--- src/rtl/inst_mem_loader.sv ---
// Byte-stream program loader: packs little-endian bytes into 32-bit words for the
// instruction memory and holds the core in reset until the load ends. Optional checksum: INST_LOADER_CHECKSUM_EN.
module inst_mem_loader #(
    parameter  int NUM_INST = 128,
    localparam int AW       = $clog2(NUM_INST)
) (
    input  logic          clk,
    input  logic          reset,
    input  logic          load_start,
    input  logic [AW:0]   num_words,
    input  logic          in_valid,
    input  logic [7:0]    in_data,
    output logic          in_ready,
    output logic          mem_we,
    output logic [AW-1:0] mem_addr,
    output logic [31:0]   mem_wdata,
    output logic          cpu_hold,
    output logic          done,
    output logic          chk_err
);

    localparam logic [AW:0] MAX_N = (AW+1)'(NUM_INST);
    localparam logic [AW:0] ONE   = (AW+1)'(1);

    typedef enum logic [2:0] {
        S_IDLE,
        S_LOAD,
        S_WRITE,
        S_DONE
`ifdef INST_LOADER_CHECKSUM_EN
        , S_CHECK
`endif
    } state_t;

`ifdef INST_LOADER_CHECKSUM_EN
    localparam state_t S_END = S_CHECK;
`else
    localparam state_t S_END = S_DONE;
`endif

    state_t      state, state_nxt;
    logic        load_go;
    logic [AW:0] n;
    logic [AW:0] word_idx;
    logic [1:0]  byte_idx;
    logic [23:0] word_lo;
    logic        xfer;
    logic        last_word;

    assign xfer      = (state == S_LOAD) && in_valid;
    assign last_word = ((word_idx + ONE) == n);

    // NOTE: sequential state uses non-blocking assignments so every register
    // samples the pre-edge values regardless of block ordering.
    always_ff @(posedge clk) begin
        if (reset) state <= S_IDLE;
        else       state <= state_nxt;
    end

    // NOTE: every output of this block gets a default first, so no path
    // through the case statement can infer a latch.
    always_comb begin
        state_nxt = state;
        in_ready  = 1'b0;
        mem_we    = 1'b0;
        done      = 1'b0;
        cpu_hold  = 1'b1;
        load_go   = 1'b0;
        unique case (state)
            S_IDLE: begin
                if (load_start) begin
                    load_go   = 1'b1;
                    state_nxt = (num_words == '0) ? S_END : S_LOAD;
                end
            end
            S_LOAD: begin
                in_ready = 1'b1;
                if (in_valid && byte_idx == 2'd3) state_nxt = S_WRITE;
            end
            S_WRITE: begin
                mem_we    = 1'b1;
                state_nxt = last_word ? S_END : S_LOAD;
            end
`ifdef INST_LOADER_CHECKSUM_EN
            S_CHECK: begin
                in_ready = 1'b1;
                if (in_valid) state_nxt = S_DONE;
            end
`endif
            S_DONE: begin
                done     = 1'b1;
                cpu_hold = 1'b0;
                if (load_start) begin
                    load_go   = 1'b1;
                    state_nxt = (num_words == '0) ? S_END : S_LOAD;
                end
            end
            default: state_nxt = S_IDLE;
        endcase
    end

    // The fourth byte goes straight into mem_wdata, so the write port holds the
    // last written word until the next one is complete.
    always_ff @(posedge clk) begin
        if (reset) begin
            n         <= '0;
            word_idx  <= '0;
            byte_idx  <= '0;
            word_lo   <= '0;
            mem_addr  <= '0;
            mem_wdata <= '0;
        end else begin
            if (load_go) begin
                n        <= (num_words > MAX_N) ? MAX_N : num_words;
                word_idx <= '0;
                byte_idx <= '0;
            end
            if (xfer) begin
                byte_idx <= byte_idx + 2'd1;
                case (byte_idx)
                    2'd0: word_lo[7:0]   <= in_data;
                    2'd1: word_lo[15:8]  <= in_data;
                    2'd2: word_lo[23:16] <= in_data;
                    default: begin
                        mem_addr  <= word_idx[AW-1:0];
                        mem_wdata <= {in_data, word_lo};
                    end
                endcase
            end
            if (state == S_WRITE) word_idx <= word_idx + ONE;
        end
    end

`ifdef INST_LOADER_CHECKSUM_EN
    logic [7:0] xor_acc;
    logic       chk_err_q;

    always_ff @(posedge clk) begin
        if (reset) begin
            xor_acc   <= '0;
            chk_err_q <= 1'b0;
        end else if (load_go) begin
            xor_acc   <= '0;
            chk_err_q <= 1'b0;
        end else if (xfer) begin
            xor_acc <= xor_acc ^ in_data;
        end else if (state == S_CHECK && in_valid) begin
            chk_err_q <= (in_data != xor_acc);
        end
    end

    assign chk_err = chk_err_q;
`else
    assign chk_err = 1'b0;
`endif

endmodule

--- config.mk ---
export PLATFORM = ihp-sg13g2
export DESIGN_NAME = inst_mem_loader
export DESIGN_NICKNAME = d
export VERILOG_FILES = /design/src/rtl/inst_mem_loader.sv
export SDC_FILE = /design/constraint.sdc
export NUM_CORES = 1
export LEC_CHECK = 0
export BUFFER_PORTS_ARGS = -buffer_cell sg13g2_buf_2
export CAP_MARGIN = 5
export CORE_UTILIZATION = 55
export DETAILED_ROUTE_END_ITERATION = 8
export PLACE_DENSITY = 0.79
export REMOVE_ABC_BUFFERS = 1
export SKIP_CTS_REPAIR_TIMING = 1
export SLEW_MARGIN = 15
export SYNTH_ARGS = -nofsm -noshare
export SYNTH_HDL_FRONTEND = slang
export SYNTH_SLANG_ARGS = --single-unit
--- constraint.sdc ---
create_clock -name clk -period 3.2 [get_ports clk]
set_input_delay 0.32 -clock clk [delete_from_list [all_inputs] [get_ports clk]]
set_output_delay 0.32 -clock clk [all_outputs]
set_load 0.02 [all_outputs]
==> metrics <==
Max Slew Vio Count=0; Hold EP=mem_wdata[22]; CTS tree=done; Synth cell types=32; antenna cells=0; PwrDens=245 nW/um2; final hold vios=0; Fillers=678; Worst Path Arrival=1.29 ns; wire length per cell=20.4 um; Seq/Total Area, Yosys=0.559; Tapcell Cnt=0; main combinational cell family by area after synthesis=simple AND/OR/NAND/NOR gates; CP Max Fanout=8; setup TNS=0 ns; fin crit share=0.503; Worst R2R Start=state[1]; mux cell area share after synthesis=0.00499; WL final=12.6 mm; Clk Latency, worst-skew pair=0.33 ns; fin crit period=1.61 ns; simple-gate share of the synthesized area=0.235; max-fanout violation count=1; Final nets=625; Fmax=621 MHz; dpl hpwl=9.83 mm; Crit path required time=2.88 ns; Cells after Synth=436; # rows=30; area occupied by multi-input gates=2800 um2; # IOs=64; root buffer cell=buf_4; CTS Sinks=83; Worst Hold Class=in -> reg; Num CTS Buffers=17; Power, Total=0.00215 W; Critical Path Start=state[0]; DRT iter0 DRCs=178; Metal3 Wirelength=5.59 mm; initial antenna violation count=0; Yosys reg bits=83; Routed Antenna Nets=0; area of the core=13000 um2; Metal2 WL=6.63 mm; Slew @ Worst Pin=0.428 ns; # DRC=0; Critical Path End Type=output port; Netlist Area Pre-Place=7270 um2; CP Launch Type=flop; Worst R2R End=mem_wdata[25]; xor/xnor share of the synthesized area=0.0140; vias per std cell=5.39; kind of critical path=reg -> out; vias in the first global route=3458; number of max-cap violations=0; Die H=150 um; full die area=22500 um2; gpl congestion=0.523; CTS max path bufs=2; Worst Skew=0.00380 ns; via count=3323; R2R depth=9; H-Tree Depth=4; area delta synth->final=21.0%; reg2reg setup slack=1.70 ns; hold path depth=2; normalized max-slew margin=0.829; drt pass-1 iters=4; first-pass GRT wire length=20.5 mm; GRT overflow=0; Die Span X=150 um; hold slack=0.164 ns; Sequential cell area=4070 um2; post-synthesis compound-gate area fraction=0.132; RSZ-0062 raised after global routing=no; largest net degree at the start of global routing=17; number of port buffers=62; Initial Util=0.561; syn avg cell area=16.7 um2; status=finished with violations; GRT Overall Usage=0.0793; Metal4 WL post-DR=346 um; hold path startpoint=reset; failing checks=max-fanout violations; share of post-route cells with drive strength above 1=0.136; Syn. warnings=1; leak pwr=291 nW; Finish-stage setup viols=0; Max rail drop VDD=4530 uV; CTS clk-pin slew, worst paths=0.04 ns
[worst max-delay path, cell delays in order, from the launching register on]
cell,delay [ns]
dfrbpq_1,0.19
buf_1,0.14
nand2b_1,0.25
inv_1,0.23
buf_2,0.16
[per-stage QoR]
step | instance area (um2) | cells | worst slack, ns | utilization
global route | 8800 | 616 | 1.47 | 0.679
detailed placement | 8330 | 586 | 1.68 | 0.643
CTS | 8800 | 616 | 1.58 | 0.679
floorplan | 7520 | 489 | 1.88 | -
global placement | 8330 | 586 | 1.74 | 0.643
finish | 8800 | 616 | 1.59 | 0.679
[where the power goes]
group          internal, W  switching, W
clock network     0.000389      0.000273
registers          0.00142    0.00000448
logic            0.0000239     0.0000468
[sequential cells by signal (all words and copies together) (netlist names)]
| name | flops |
|---|---|
| mem_wdata | 32 |
| state | 2 |
| word_idx | 8 |
| mem_addr | 7 |
| byte_idx | 2 |
| word_lo | 24 |
| n | 8 |
[worst max path at each step]
| stage | to | slack [ns] | cells after the start |
|---|---|---|---|
| floorplan | mem_addr[0] | 1.88 | 5 |
| global placement | mem_wdata[28] | 1.74 | 8 |
| detailed placement | mem_wdata[25] | 1.68 | 8 |
| CTS | mem_we | 1.58 | 4 |
| global route | mem_we | 1.47 | 4 |
| finish | mem_we | 1.59 | 4 |
[cells in the final DEF (no fill, tap or decap), types with 2 or more instances in the layout]
cell type,Yosys,layout
nand2_1,120,120
a21oi_1,85,85
dfrbpq_1,83,83
tiehi,1,83
buf_2,4,62
buf_1,16,35
nand2b_1,28,28
inv_1,7,20
buf_8,7,16
nor2b_1,10,10
nand3b_1,9,9
nand3_1,8,8
nor2_1,8,8
o21ai_1,5,5
and2_1,4,4
nor4_1,4,4
xor2_1,4,4
nor3_1,4,4
a221oi_1,3,3
a22oi_1,3,3
a21o_1,3,3
xnor2_1,3,3
nor3_2,2,2
and3_1,2,2
mux2_1,2,2
nand4_1,2,2
and4_1,2,2
a21oi_2,2,2
[area by class of cell]
class	count	share of cell area
sequential	83	0.462
multi-input combinational	315	0.319
timing repair buffer	97	0.0928
tie	84	0.0693
clock buffer	17	0.0446
clock inverter	13	0.00804
inverter	7	0.00433
[cell families after synthesis]
family | Yosys count
AOI/OAI and AO/OA | 101
buffers and inverters | 36
xor gates and xnor gates | 7
and+or+nand+nor | 205
muxes | 2
DFF | 83
other | 2
[cell usage after synthesis]
library cell	number	area (um2)
xnor2_1	3	43.5
nor2b_1	10	90.7
nor2_1	8	58.1
nand3b_1	9	114
or2_1	1	9.07
xor2_1	4	58.1
nand3_1	8	72.6
nand2_1	120	871
a221oi_1	3	43.5
buf_1	16	116
buf_4	2	29.0
a21o_1	3	38.1
buf_2	4	36.3
and3_1	2	25.4
nand4_1	2	21.8
nand2b_1	28	254
a21oi_2	2	29.0
o21ai_1	5	45.4
nor3_1	4	36.3
mux2_1	2	36.3
dfrbpq_1	83	4070
inv_1	7	38.1
a21oi_1	85	771
and2_1	4	36.3
a22oi_1	3	32.5
nor2_2	1	10.9
and4_1	2	29.0
nor3_2	2	32.7
tielo	1	7.26
nor4_1	4	43.5
tiehi	1	7.26
buf_8	7	165
[layer usage]
layer	GRT usage	share of wire	vias up
Metal1	-	-	1776
Metal2	0.199	0.53	1482
Metal3	0.124	0.44	65
Metal4	0.00288	0.028	0
Metal5	0	0	-
(Power assumes the default switching activity.)
